--- config.mk ---
export PLATFORM = asap7
export DESIGN_NAME = led_flow_ctrl
export DESIGN_NICKNAME = d
export VERILOG_FILES = /design/src/rtl/led_pkg.sv /design/src/rtl/led_flow_ctrl_key_filter.sv /design/src/rtl/led_flow_ctrl.sv
export SDC_FILE = /design/constraint.sdc
export NUM_CORES = 1
export LEC_CHECK = 0
export ABC_AREA = 1
export BUFFER_PORTS_ARGS = -buffer_cell BUFx2_ASAP7_75t_R
export CAP_MARGIN = 10
export CORE_MARGIN = 0.75
export CORE_UTILIZATION = 39
export CORNER = BC
export DETAILED_ROUTE_END_ITERATION = 10
export PLACE_DENSITY_LB_ADDON = 0.25
export SETUP_SLACK_MARGIN = 2.0
export SYNTH_ARGS = -nofsm -noshare
export SYNTH_HDL_FRONTEND = slang
export SYNTH_SLANG_ARGS = --single-unit
export TNS_END_PERCENT = 20
--- constraint.sdc ---
# times in ps, capacitances in fF
create_clock -name Clk50M -period 170 [get_ports Clk50M]
set_input_delay 17 -clock Clk50M [delete_from_list [all_inputs] [get_ports Clk50M]]
set_output_delay 17 -clock Clk50M [all_outputs]
set_load 1 [all_outputs]
--- src/rtl/led_pkg.sv ---
// Shared encodings and seed patterns for the LED pattern stage.
package led_pkg;

  typedef enum logic [1:0] {
    MODE_FLOW_L = 2'd0,
    MODE_FLOW_R = 2'd1,
    MODE_BLINK  = 2'd2,
    MODE_HOLD   = 2'd3
  } mode_e;

  localparam logic [3:0] SEED_L   = 4'b0001;
  localparam logic [3:0] SEED_R   = 4'b1000;
  localparam logic [3:0] SEED_ALL = 4'b1111;

  function automatic mode_e mode_after(input mode_e cur);
    logic [1:0] nxt;
    nxt = cur + 2'd1;
    return mode_e'(nxt);
  endfunction

endpackage

--- src/rtl/led_flow_ctrl_key_filter.sv ---
// Push-button path: 2-flop synchroniser, stability debounce, one-cycle press pulse.
module key_filter #(
  parameter int DEBOUNCE_CYC = 1_000_000
) (
  input  logic Clk50M,
  input  logic Rst_n,
  input  logic key_n,
  output logic key_flag
);

  localparam int CNT_W = (DEBOUNCE_CYC > 1) ? $clog2(DEBOUNCE_CYC) : 1;
  localparam logic [CNT_W-1:0] CNT_LAST = CNT_W'(DEBOUNCE_CYC - 1);

  logic             key_s1;
  logic             key_s2;
  logic             key_stable;
  logic             key_stable_d;
  logic [CNT_W-1:0] deb_cnt;

  always_ff @(posedge Clk50M or negedge Rst_n) begin
    if (!Rst_n) begin
      key_s1       <= 1'b1;
      key_s2       <= 1'b1;
      key_stable   <= 1'b1;
      key_stable_d <= 1'b1;
      deb_cnt      <= '0;
      key_flag     <= 1'b0;
    end else begin
      key_s1       <= key_n;
      key_s2       <= key_s1;
      key_stable_d <= key_stable;
      // Press pulse is registered off the stable level, one cycle after it falls.
      key_flag     <= key_stable_d & ~key_stable;
      if (key_s2 == key_stable) begin
        deb_cnt <= '0;
      end else if (deb_cnt == CNT_LAST) begin
        key_stable <= key_s2;
        deb_cnt    <= '0;
      end else begin
        deb_cnt <= deb_cnt + 1'b1;
      end
    end
  end

endmodule

--- src/rtl/led_flow_ctrl.sv ---
// 4-LED pattern stage: key-driven mode FSM plus tick-driven pattern update.
// Build option INT_TICK_EN replaces the tick port with an internal TICK_CYC timebase.
//
// state   | meaning
// FLOW_L  | rotate lit LED left on each tick
// FLOW_R  | rotate lit LED right on each tick
// BLINK   | invert all LEDs on each tick
// HOLD    | freeze the current pattern
module led_flow_ctrl
  import led_pkg::*;
#(
  parameter int DEBOUNCE_CYC = 1_000_000,
  parameter int TICK_CYC     = 25_000_000,
  parameter int LED_W        = 4
) (
  input  logic             Clk50M,
  input  logic             Rst_n,
  input  logic             tick,
  input  logic             key_n,
  output logic [LED_W-1:0] led,
  output logic [1:0]       mode,
  output logic             key_flag
);

  if (LED_W != 4 || TICK_CYC < 2) begin : g_param_check
    $error("led_flow_ctrl: LED_W must be 4 and TICK_CYC at least 2");
  end

  mode_e            mode_q;
  mode_e            mode_d;
  logic [LED_W-1:0] led_d;
  logic             tick_int;

  key_filter #(
    .DEBOUNCE_CYC(DEBOUNCE_CYC)
  ) u_key_filter (
    .Clk50M  (Clk50M),
    .Rst_n   (Rst_n),
    .key_n   (key_n),
    .key_flag(key_flag)
  );

`ifdef INT_TICK_EN
  localparam int TCNT_W = $clog2(TICK_CYC);
  localparam logic [TCNT_W-1:0] TCNT_LAST = TCNT_W'(TICK_CYC - 1);

  logic [TCNT_W-1:0] tick_cnt;

  // Free-running: only reset clears it, mode changes leave the phase alone.
  always_ff @(posedge Clk50M or negedge Rst_n) begin
    if (!Rst_n) begin
      tick_cnt <= '0;
    end else if (tick_cnt == TCNT_LAST) begin
      tick_cnt <= '0;
    end else begin
      tick_cnt <= tick_cnt + 1'b1;
    end
  end

  assign tick_int = (tick_cnt == TCNT_LAST);
`else
  assign tick_int = tick;
`endif

  always_ff @(posedge Clk50M or negedge Rst_n) begin
    if (!Rst_n) begin
      mode_q <= MODE_FLOW_L;
      led    <= SEED_L;
    end else begin
      mode_q <= mode_d;
      led    <= led_d;
    end
  end

  // A key press outranks a coincident tick; that tick is dropped.
  always_comb begin
    mode_d = mode_q;
    led_d  = led;
    if (key_flag) begin
      mode_d = mode_after(mode_q);
      case (mode_d)
        MODE_FLOW_L: led_d = SEED_L;
        MODE_FLOW_R: led_d = SEED_R;
        MODE_BLINK:  led_d = SEED_ALL;
        default:     led_d = led;
      endcase
    end else if (tick_int) begin
      case (mode_q)
        MODE_FLOW_L: led_d = {led[LED_W-2:0], led[LED_W-1]};
        MODE_FLOW_R: led_d = {led[0], led[LED_W-1:1]};
        MODE_BLINK:  led_d = ~led;
        default:     led_d = led;
      endcase
    end
  end

  assign mode = mode_q;

endmodule

# Word-level counts from Yosys, hierarchy flattened
# Cells that the tools add are included.
# word_totals
ff_bits,31
latch_bits,0
ram_bits,0
rom_bits,0
elab_cells,33
n_memories,0
# op_classes
n_addsub,2
multipliers,0
div,0
order_cmp,0
eq_ne,7
shifts,0
muxes,6
n_bitwise,4
n_reduce_logical,6
# ops
operator,n
$mux W20,2
$pmux W4 S3,2
$add A20 B1 Y20 const B,1
$eq A20 B20 Y1 const B,1
$mux W4,2
$eq A2 B1 Y1 const B,2
$eq A2 B2 Y1 const B,2
$logic_not A2 Y1,2
$ne A4 B4 Y1 const B,1
$not A4 Y4,1
$reduce_bool A4 Y1,1
$reduce_and A3 Y1,1
$add A2 B1 Y2 const B,1
$not A1 Y1,2
$reduce_and A2 Y1,1
$reduce_bool A2 Y1,1
$and A1 B1 Y1,1
$eq A1 B1 Y1,1

# Logic depth before layout (Yosys ltp)
# Gate-level depths: netlist of the first run.
# depth
word_depth,4
mapped_depth,8
mapped_depth_nobuf,8

# Hierarchy
# Synthesis of the first run repeated with hierarchy kept, for this count alone.
# unflattened
cells_unflattened,214
hier_area_um2,30.166
# modules_own_cells
module,n_inst,cells_per_inst,area_per_inst_um2,seq_area_each_um2
key_filter,1,152,21.914,9.477
led_flow_ctrl,1,62,8.252,2.274

# Worst setup path before layout of the first run
# No wires, ideal clock.
# synth_timing
path_type,register to register
start,register u_key_filter.deb_cnt[4]
end,register u_key_filter.deb_cnt[9]
arrival_time_ps,147.9
required_time_ps,154.9
path_slack_ps,7.1
path_stages_with_launch,7
n_path_buf,0
cell_sequence,DFFASRHQNx1 NOR2x1 NAND2x1 NOR2x2 NAND2x1 XOR2x2 NOR2x2
# synth_between
elab_chain_cells,3
elab_cells_between_ends,4
classes_between,add/sub: 1; eq/ne: 1; mux: 2
# synth_lines
element,line_no,text
from (decl),led_flow_ctrl_key_filter.sv:18,logic [CNT_W-1:0] deb_cnt;
from (signal assigned),led_flow_ctrl_key_filter.sv:40,deb_cnt <= deb_cnt + 1'b1;
$add A20 B1 Y20 or $eq A20 B20 Y1 (tied branches),"led_flow_ctrl_key_filter.sv:40, led_flow_ctrl_key_filter.sv:36",
$mux W20 *,led_flow_ctrl_key_filter.sv:36,end else if (deb_cnt == CNT_LAST) begin
$mux W20 *,led_flow_ctrl_key_filter.sv:34,if (key_s2 == key_stable) begin
# Mark *: on every way between the ends. The rest lies on a longest branch, timed or not.
# A chain may end at the register's enable or synchronous reset.

# Worst setup path in the final report of the first run
# layout_timing
start,register u_key_filter.deb_cnt[9]
end,register u_key_filter.deb_cnt[16]
# The elaborated chain is that of the path after synthesis.

==> impl_metrics.ini, run 1 <==
[setup_path]
cpPeakStageDelay_ps = 56
timing.critical_path.cells = INVx1 > NAND3x1 > NOR2x1 > NAND2x1 > OAI21x1 > BUFx6f > AOI21x1
r2r_cells = 7
path_max_fanout = 6
rr_startpoint = u_key_filter.deb_cnt[9]
crit_required_ps = 195
r2r-end = u_key_filter.deb_cnt[16]
arrival_ps = 190
path_buf_inv = 2
slowest_stage = DFFASRHQNx1
crit_type = flip-flop to flip-flop
worst_setup_path_end_kind = flip-flop
path_delay_family = flip-flops
worstSetupStartpointType = flip-flop
r2r_slack_ps = 5

[pwr]
p_int_mw = 0.258
p_leak_nw = 19.2
p_sw_share_pct = 37.4
power.total_mw = 0.412
pwr_density_cell_mw_per_mm2 = 11200
ir_worst_vdd_v = 0.00277
comb_power_share_pct = 18.0
p_seq_share_pct = 44.2
netSwitchingPower_mw = 0.154
clkPwrFrac_pct = 37.8

[drt]
wl_m3_um = 251
wl_m4_um = 20
num_vias = 1986
drc = 0
wl_per_cell_um = 1.35
firstDrtPassIters = 2
drt_wl_total_um = 490
via_per_inst = 5.47
wl_m2_um = 203
first_iter_violations = 19
final_antenna_net_count = 0

[run]
drv_cap = 0

[layout]
instances_no_fill = 363
diodes = 0
area_growth_pct = 23.9
final-seq-area_um2 = 11.8
final_util_pct = 49.0
drive_above_1_share_pct = 27.8
multi_input_area_um2 = 15.6
layout.nets = 302
fillers = 411

[synth]
synthDistinctLibCells = 28
synth_seq_cells = 31
syn_area_um2 = 29.7
syn_area_per_cell_um2 = 0.136
ys_seq_area_share_pct = 39.6
synth_warnings = 1
synthCells = 219

[cts]
cts_tree = done
clk_pin_slew_worst_paths_ps = 23
htreeDepth = 2
clkSinkCount = 31
cts_buffer_depth = 2
cts-resized-gates = 0
root_buffer = BUFx2
clk_latency_ps = 39
cts_buffers = 5

[timing]
relSlewSlack_pct = 82.1
fin_crit_sh_pct = 96.8
fmaxAchievable_ghz = 6.08
setup_violations = 0
hold_viol_final = 0
worst_pin_slew_ps = 57.4
finalMaxSlewViolations = 0
rsz0062_at_grt = yes
whs_ps = 3.43
fin_skew_ps = 3.82
fin_crit_ps = 165
setup_tns_ps = 0

[place]
numPortBuffers = 10
routabilityCongestion = 0.568
placed_cells = 340
place_hpwl_um = 379

[die]
coreArea_um2 = 75.1
die-area_um2 = 105
die_h_um = 10.2
rows = 32
die_w_um = 10.2
io_pins = 11
start_util_pct = 39.5

[grt]
grt_overflow_total = 0
grt_pass1_vias = 1879
track_usage_pct = 6.48
grt_max_degree = 13
grt_pass1_wl_um = 837

[outcome]
outcome = completed

[worst_hold_path]
hold_path.class = primary input to async pin
metrics by stage:
stage | cell area (µm²) | setup WS [ps]
2_1_floorplan | 31.0 | 7.06
3_3_place_gp | 34.9 | 4.06
3_5_place_dp | 34.9 | 3.66
4_1_cts | 36.2 | 2.04
5_1_grt | 36.8 | 1.01
6_report | 36.8 | 5.44
state kept, by name, summed over array words and instances (netlist names):
| name | cells |
|---|---|
| led | 4 |
| mode | 2 |
| u_key_filter.deb_cnt | 20 |
| u_key_filter.key_flag | 1 |
| u_key_filter.key_s1 | 1 |
| u_key_filter.key_s2 | 1 |
| u_key_filter.key_stable | 1 |
| u_key_filter.key_stable_d | 1 |
layout make-up:
| class | count | area share (%) |
|---|---|---|
| multi-input cells | 146 | 42.5 |
| flip-flops and latches | 31 | 31.9 |
| tie cells | 31 | 3.68 |
| clock inverters | 2 | 0.396 |
| inverters | 36 | 4.52 |
| repair buffers | 47 | 10.7 |
| clock buffers | 6 | 1.19 |
| well taps | 64 | 5.07 |
cell families (layout without fill, tap and decap cells):
family | Yosys count | in the layout | share of synthesized area (%)
DFF | 31 | 31 | 39.6
other | 1 | 31 | 0.147
AOI/OAI and AO/OA | 38 | 38 | 14.1
buffers and inverters | 41 | 91 | 7.61
xor gates and xnor gates | 4 | 4 | 2.16
and+or+nand+nor | 104 | 104 | 36.4
what timing repair did:
item,in CTS,in global routing
hold buffers,6,0
endpoints found under the setup margin,3,13
pin swaps,1,4
setup buffers,2,7
endpoints found under the hold margin,17,0
how the worst max path moves through the flow:
stage / end / from / depth (start not counted)
6_report: u_key_filter.deb_cnt[16] / u_key_filter.deb_cnt[9] / 7
3_5_place_dp: u_key_filter.deb_cnt[17] / u_key_filter.deb_cnt[10] / 6
5_1_grt: u_key_filter.deb_cnt[16] / u_key_filter.deb_cnt[4] / 6
4_1_cts: u_key_filter.deb_cnt[9] / u_key_filter.deb_cnt[4] / 6
3_3_place_gp: u_key_filter.deb_cnt[16] / u_key_filter.deb_cnt[9] / 6
2_1_floorplan: u_key_filter.deb_cnt[9] / u_key_filter.deb_cnt[4] / 6
power groups by stage:
stage	Combinational (mW)	Sequential (mW)	Clock, mW
3_3_place_gp	0.0681	0.188	0
2_1_floorplan	0.0477	0.188	0
6_report	0.0741	0.182	0.156
3_5_place_dp	0.0681	0.188	0
4_1_cts	0.0735	0.182	0.159
5_1_grt	0.0789	0.183	0.168
cell usage in the layout (no fill, tap or decap), drive strengths merged, types with 3 or more instances in the layout:
| cell | count |
|---|---|
| BUF | 53 |
| NOR2 | 43 |
| INV | 38 |
| NAND2 | 33 |
| DFFASRHQN | 31 |
| TIEHI | 31 |
| OAI21 | 13 |
| AOI21 | 12 |
| AO21 | 9 |
| NAND3 | 8 |
| AND3 | 8 |
| NOR3 | 4 |
| AND2 | 4 |
| XOR2 | 3 |
| OR2 | 3 |
Yosys cell counts, drive strengths merged:
library cell	n	area share, %
XOR2	3	1.6
AOI21	12	4.7
AO21	9	2.7
TIEHI	1	0.15
NOR3	4	2.2
NAND2	33	11
BUF	5	2.0
OAI21	13	5.1
DFFASRHQN	31	40
AOI22	2	0.98
AND3	8	2.7
NAND3	8	4.3
AND2	4	1.4
XNOR2	1	0.54
OR2	3	1.1
NOR2	43	14
INV	36	5.6
AND4	1	0.34
OA21	2	0.69
routing by layer:
layer | share of wire [%] | track usage [%] | vias up
M7 | 0 | 0 | -
M6 | 0 | 0 | 0
M5 | 2.9 | 2.38 | 0
M4 | 4.1 | 1.32 | 19
M3 | 51 | 13.2 | 62
M2 | 41 | 14.6 | 1102
M1 | - | - | 803
tightest hold or removal path, cell delays in order:
cell	delay [ps]
BUFx2	10
BUFx2	11
BUFx2	24
Power figures use the tool's default switching activity.
==> run 2: changes to the inputs <==
- CORE_ASPECT_RATIO: default -> 0.7
- clock period: 170 -> 190 ps (I/O delays scaled with it)
==> run 2 against run 1 <==
  * First-iteration DRC count increased by 79%
  * Global-route usage is 0.23 points lower
  * Utilization is 2.0 points lower
  * Cell area down 6.5%
  * Hold slack improved by 1.9 ps
  * Critical path depth decreased by 1
  * Count of clock-buffer cells in the layout increased by 1
  * Flip-flop and latch count unchanged
  * Combinational power is 20% lower
  * Clock skew decreased by 0.47 ps
  * Non-clock buffer count decreased by 25
  * Clock power grew 9%
  * Largest power group is now clock
==> impl_metrics.ini, run 2 (synthesis gave the netlist of run 1 again) <==
[worst_hold_path]
hold_path.class = primary input to async pin

[die]
die-area_um2 = 105
die_h_um = 8.80
die_w_um = 11.9
rows = 26
start_util_pct = 40.6
io_pins = 11
coreArea_um2 = 73.2

[timing]
setup_violations = 0
fmaxAchievable_ghz = 5.69
fin_crit_sh_pct = 92.5
finalMaxSlewViolations = 0
worst_pin_slew_ps = 113
hold_viol_final = 0
setup_tns_ps = 0
fin_crit_ps = 176
fin_skew_ps = 3.34
whs_ps = 5.30
relSlewSlack_pct = 64.8
rsz0062_at_grt = no

[layout]
layout.nets = 277
final_cell_mix = 37 x NOR2x1, 32 x INVx1, 31 x DFFASRHQNx1, 31 x TIEHIx1, 29 x NAND2x1
largest_register_ffs = 20
diodes = 0
drive_above_1_share_pct = 21.2
top_register = u_key_filter.deb_cnt
area_growth_pct = 15.9
final_common_cell = NOR2x1

[pwr]
p_seq_share_pct = 41.6
power.total_mw = 0.393
netSwitchingPower_mw = 0.134
ir_worst_vdd_v = 0.00295
pwr_density_cell_mw_per_mm2 = 11400
comb_power_share_pct = 15.1
p_sw_share_pct = 34.1
p_int_mw = 0.259
p_leak_nw = 16.4
clkPwrFrac_pct = 43.3

[cts]
cts_tree = done
htreeDepth = 2
clk_pin_slew_worst_paths_ps = 23
clkSinkCount = 31
root_buffer = BUFx2
clk_latency_ps = 38
cts_buffers = 5
cts_buffer_depth = 2

[drt]
wl_per_cell_um = 1.46
firstDrtPassIters = 3
drt_wl_total_um = 477
drc = 0
via_per_inst = 5.87
first_iter_violations = 34
final_antenna_net_count = 0
num_vias = 1914

[outcome]
outcome = completed

[place]
place_hpwl_um = 369
routabilityCongestion = 0.554
numPortBuffers = 10

[run]
drv_cap = 0

[grt]
grt_pass1_vias = 1759
grt_max_degree = 32
grt_pass1_wl_um = 820
track_usage_pct = 6.25
grt_overflow_total = 0

[setup_path]
worstSetupStartpointType = flip-flop
path_max_fanout = 5
crit_required_ps = 216
crit_type = flip-flop to flip-flop
worst_setup_path_end_kind = flip-flop
arrival_ps = 201
## run 2: changes by cell type in the layout (fill, tap and decap cells not counted)
cell | previous run | this run
INVx4 | 1 | 2
BUFx3 | 30 | 8
BUFx2 | 22 | 20
BUFx12 | 0 | 1
INVx3 | 2 | 0
BUFx6f | 1 | 0
## run 2: stage by stage
stage,cell area (µm²),worst slack [ps],util (%),cells
4_1_cts,34.3,13.4,46.9,325
3_5_place_dp,33.4,17.3,45.6,314
2_1_floorplan,31.0,27.1,-,249
3_3_place_gp,33.4,16.4,45.6,314
5_1_grt,34.4,6.73,47.0,326
6_report,34.4,14.3,47.0,326
## run 2: layer usage
layer  GRT usage, %  wire, µm
M2             18.0       241
M3             9.59       193
M4             1.81        32
M5             1.54         9
M6                0         0
M7                0         0
## run 2: power by group through the flow
| stage | clock network (mW) | logic, mW | registers, mW |
|---|---|---|---|
| after CTS | 0.175 | 0.0594 | 0.163 |
| after detailed placement | 0 | 0.0579 | 0.168 |
| final | 0.170 | 0.0595 | 0.163 |
| after global placement | 0 | 0.0579 | 0.168 |
| after global routing | 0.183 | 0.0635 | 0.164 |
| after floorplan | 0 | 0.0427 | 0.168 |
## run 2: layout make-up
cell class	count	area (µm²)
well taps	52	1.52
tie cells	31	1.36
multi-input cells	146	15.6
flip-flops and latches	31	11.8
fillers	409	38.8
repair buffers	22	1.72
clock inverters	1	0.0875
clock buffers	7	0.671
inverters	36	1.66
## run 2: what timing repair did
action                    CTS  global route
setup buffers               0             0
hold buffers                3             1
resized for setup           0             0
hold endpoints to repair   11             1
## run 2: worst paths after layout
path | from | endpoint | slack (ps) | depth (start not counted)
worst max-delay path | u_key_filter.deb_cnt[4] | u_key_filter.deb_cnt[9] | 14 | 6
worst min-delay path | Rst_n | led[1] | 5 | 2
worst max register to register | u_key_filter.deb_cnt[4] | u_key_filter.deb_cnt[9] | 14 | 6
worst min register to register | u_key_filter.key_s1 | u_key_filter.key_s2 | 31 | 1
max in group asynchronous | Rst_n | u_key_filter.key_stable | 135 | 2
min in group Clk50M | tick | led[3] | 13 | 5
## run 2: worst max-delay path, cell delays in order, from the launching register on
cell and delay [ps]:
DFFASRHQNx1 59, NOR2x1 16, NAND2x1 20, NOR2x2 14
NAND2x1 19, XOR2x2 28, NOR2x2 7
==> run 3: changes to the inputs <==
- ABC_AREA: 1 -> default
==> run 3 against run 2 <==
  * The run now ends with negative setup slack unresolved
  * Sequential power about the same
  * Critical path type unchanged
  * Cell area fell by 15%
  * Clock power up 3%
  * Largest cell class is now flip-flops and latches
==> impl_metrics.ini, run 3 <==
[run]
drv_cap = 0

[cts]
clk_latency_ps = 37
htreeDepth = 2
root_buffer = BUFx2
cts_buffer_depth = 2
clk_pin_slew_worst_paths_ps = 21
clkSinkCount = 31
cts_buffers = 5
cts_tree = done

[synth]
syn_area_per_cell_um2 = 0.156
ys_seq_area_share_pct = 50.9
synth-adder-area-share_pct = 0
synth_compound_area_share_pct = 14.0
ys_async_sr_fraction_pct = 100
synth_comb_area_leader = simple AND/OR/NAND/NOR gates
synth_warnings = 1
synth_largest_area_cell = DFFASRHQNx1
synth_seq_cells = 31
synth-xor-area-share_pct = 5.62
synthDistinctLibCells = 31
ys.flop_type = DFFASRHQNx1
synth_top_area_share_pct = 50.9
synth_common_cells = 31 x DFFASRHQNx1, 13 x INVx1, 12 x AND3x1, 10 x NOR2x1, 9 x NAND2x1
synth_simple_gate_area_share_pct = 24.2
synth.most_common_cell = DFFASRHQNx1
synthCells = 148
syn_area_um2 = 23.1
synth_area_leaders = DFFASRHQNx1 51%, AND3x1 4.5%, XOR2x2 4.2%, NOR2x1 3.8%, OAI21x1 3.5%

[layout]
area_growth_pct = 26.8
final_cell_mix = 31 x DFFASRHQNx1, 31 x TIEHIx1, 24 x BUFx3
top_register = u_key_filter.deb_cnt
largest_register_ffs = 20
drive_above_1_share_pct = 37.0
layout.nets = 220
diodes = 0
instances_no_fill = 262

[pwr]
ir_worst_vdd_v = 0.00427
power.total_mw = 0.398
p_leak_nw = 16.0
pwr_density_cell_mw_per_mm2 = 13600

[grt]
gr-usage-m4_pct = 2.24
grt_overflow_total = 0
m3_usage_pct = 12.2
m2_usage_pct = 16.1
grt_pass1_vias = 1521
track_usage_pct = 6.70
grt_pass1_wl_um = 691
grt_max_degree = 32
top_usage_layer = M2

[timing]
fin_crit_sh_pct = 106
relSlewSlack_pct = 66.9
fin_crit_ps = 201
worst_pin_slew_ps = 106
worst_slack_ps = -11.2
setup_violations = 9
rsz0062_at_grt = yes
finalMaxSlewViolations = 0
fmaxAchievable_ghz = 4.97
fin_skew_ps = 3.11
hold_viol_final = 0

[die]
io_pins = 11
start_util_pct = 40.5
die_w_um = 10.7
die_h_um = 7.94
die-area_um2 = 84.9
rows = 23
coreArea_um2 = 57.0

[setup_path]
worstSetupStartpointType = flip-flop
worst_setup_path_end_kind = flip-flop
crit_start = u_key_filter.deb_cnt[10]
rr_startpoint = u_key_filter.deb_cnt[10]
crit_required_ps = 215
path_max_fanout = 4
crit_type = flip-flop to flip-flop
arrival_ps = 226

[drt]
num_vias = 1604
drc = 0
via_per_inst = 6.12
drt_wl_total_um = 399
first_iter_violations = 33
firstDrtPassIters = 3
final_antenna_net_count = 0
wl_per_cell_um = 1.52

[outcome]
violations = negative setup slack
outcome = complete, but fails checks

[worst_hold_path]
hold_path.class = primary input to flip-flop
min_from = key_n

[place]
numPortBuffers = 10
routabilityCongestion = 0.556
placed_cells = 247
place_hpwl_um = 306
-- run 3: stage by stage --
step                      hold slack (ps)  cell area, µm²  utilization, %  worst slack [ps]  TNS (ps)
after floorplan                     -6.79            24.4               -             -39.8      -234
after global placement               20.2            27.6            48.5             -13.2     -60.3
after detailed placement             20.3            27.6            48.5             -15.4     -84.0
after CTS                            2.08            29.0            50.9             -11.1     -60.4
after global routing                0.631            29.3            51.4             -15.7     -96.7
final                                2.61            29.3            51.4             -11.2     -55.8
-- run 3: path summary, 6_finish.rpt --
kind / endpoint / slack [ps] / cells after the start
hold / removal: u_key_filter.key_s1 / 3 / 3
setup / recovery: u_key_filter.deb_cnt[16] / -11 / 5
min in group asynchronous: led[3] / 7 / 2
hold reg to reg: u_key_filter.key_s2 / 32 / 1
max in group asynchronous: led[0] / 133 / 2
setup reg to reg: u_key_filter.deb_cnt[16] / -11 / 5
-- run 3: power by group --
group | switching, mW | internal, mW
registers | 0.00949 | 0.154
clock network | 0.0808 | 0.0943
logic | 0.0316 | 0.0280
total | 0.122 | 0.276
-- run 3: layer usage --
layer  wire length, µm  share of wire, %
M2                 171                43
M3                 184                46
M4                  30               7.5
M5                  12               3.0
M6                   0                 0
M7                   0                 0
-- run 3: cell families (layout without fill, tap and decap cells) --
family | count (synthesis) | in the layout
xor gates and xnor gates | 8 | 8
other | 1 | 31
DFF | 31 | 31
buffers and inverters | 20 | 58
AOI/OAI and AO/OA | 28 | 28
and+or+nand+nor | 60 | 60
-- run 3: worst max-delay path, stage by stage, from the launching register on --
cell,delay [ps]
DFFASRHQNx1,46
OR4x1,32
OR5x1,42
OR3x2,32
XOR2x2,25
AND2x2,14
-- run 3: layout make-up --
type | count | area [µm²]
timing repair buffer | 38 | 3.19
tie | 31 | 1.36
sequential | 31 | 11.8
tap | 46 | 1.34
fill | 304 | 27.7
inverter | 13 | 0.569
multi-input combinational | 96 | 10.3
clock buffer | 7 | 0.773
-- run 3: repair_timing --
action                                 in CTS  in global routing
setup buffers                               3                  2
setup endpoints to repair                  10                 13
pin swaps                                   8                  5
endpoints found under the hold margin      12                  0
cloned                                      0                  0
hold buffers                                3                  0
resized for setup                           3                  2
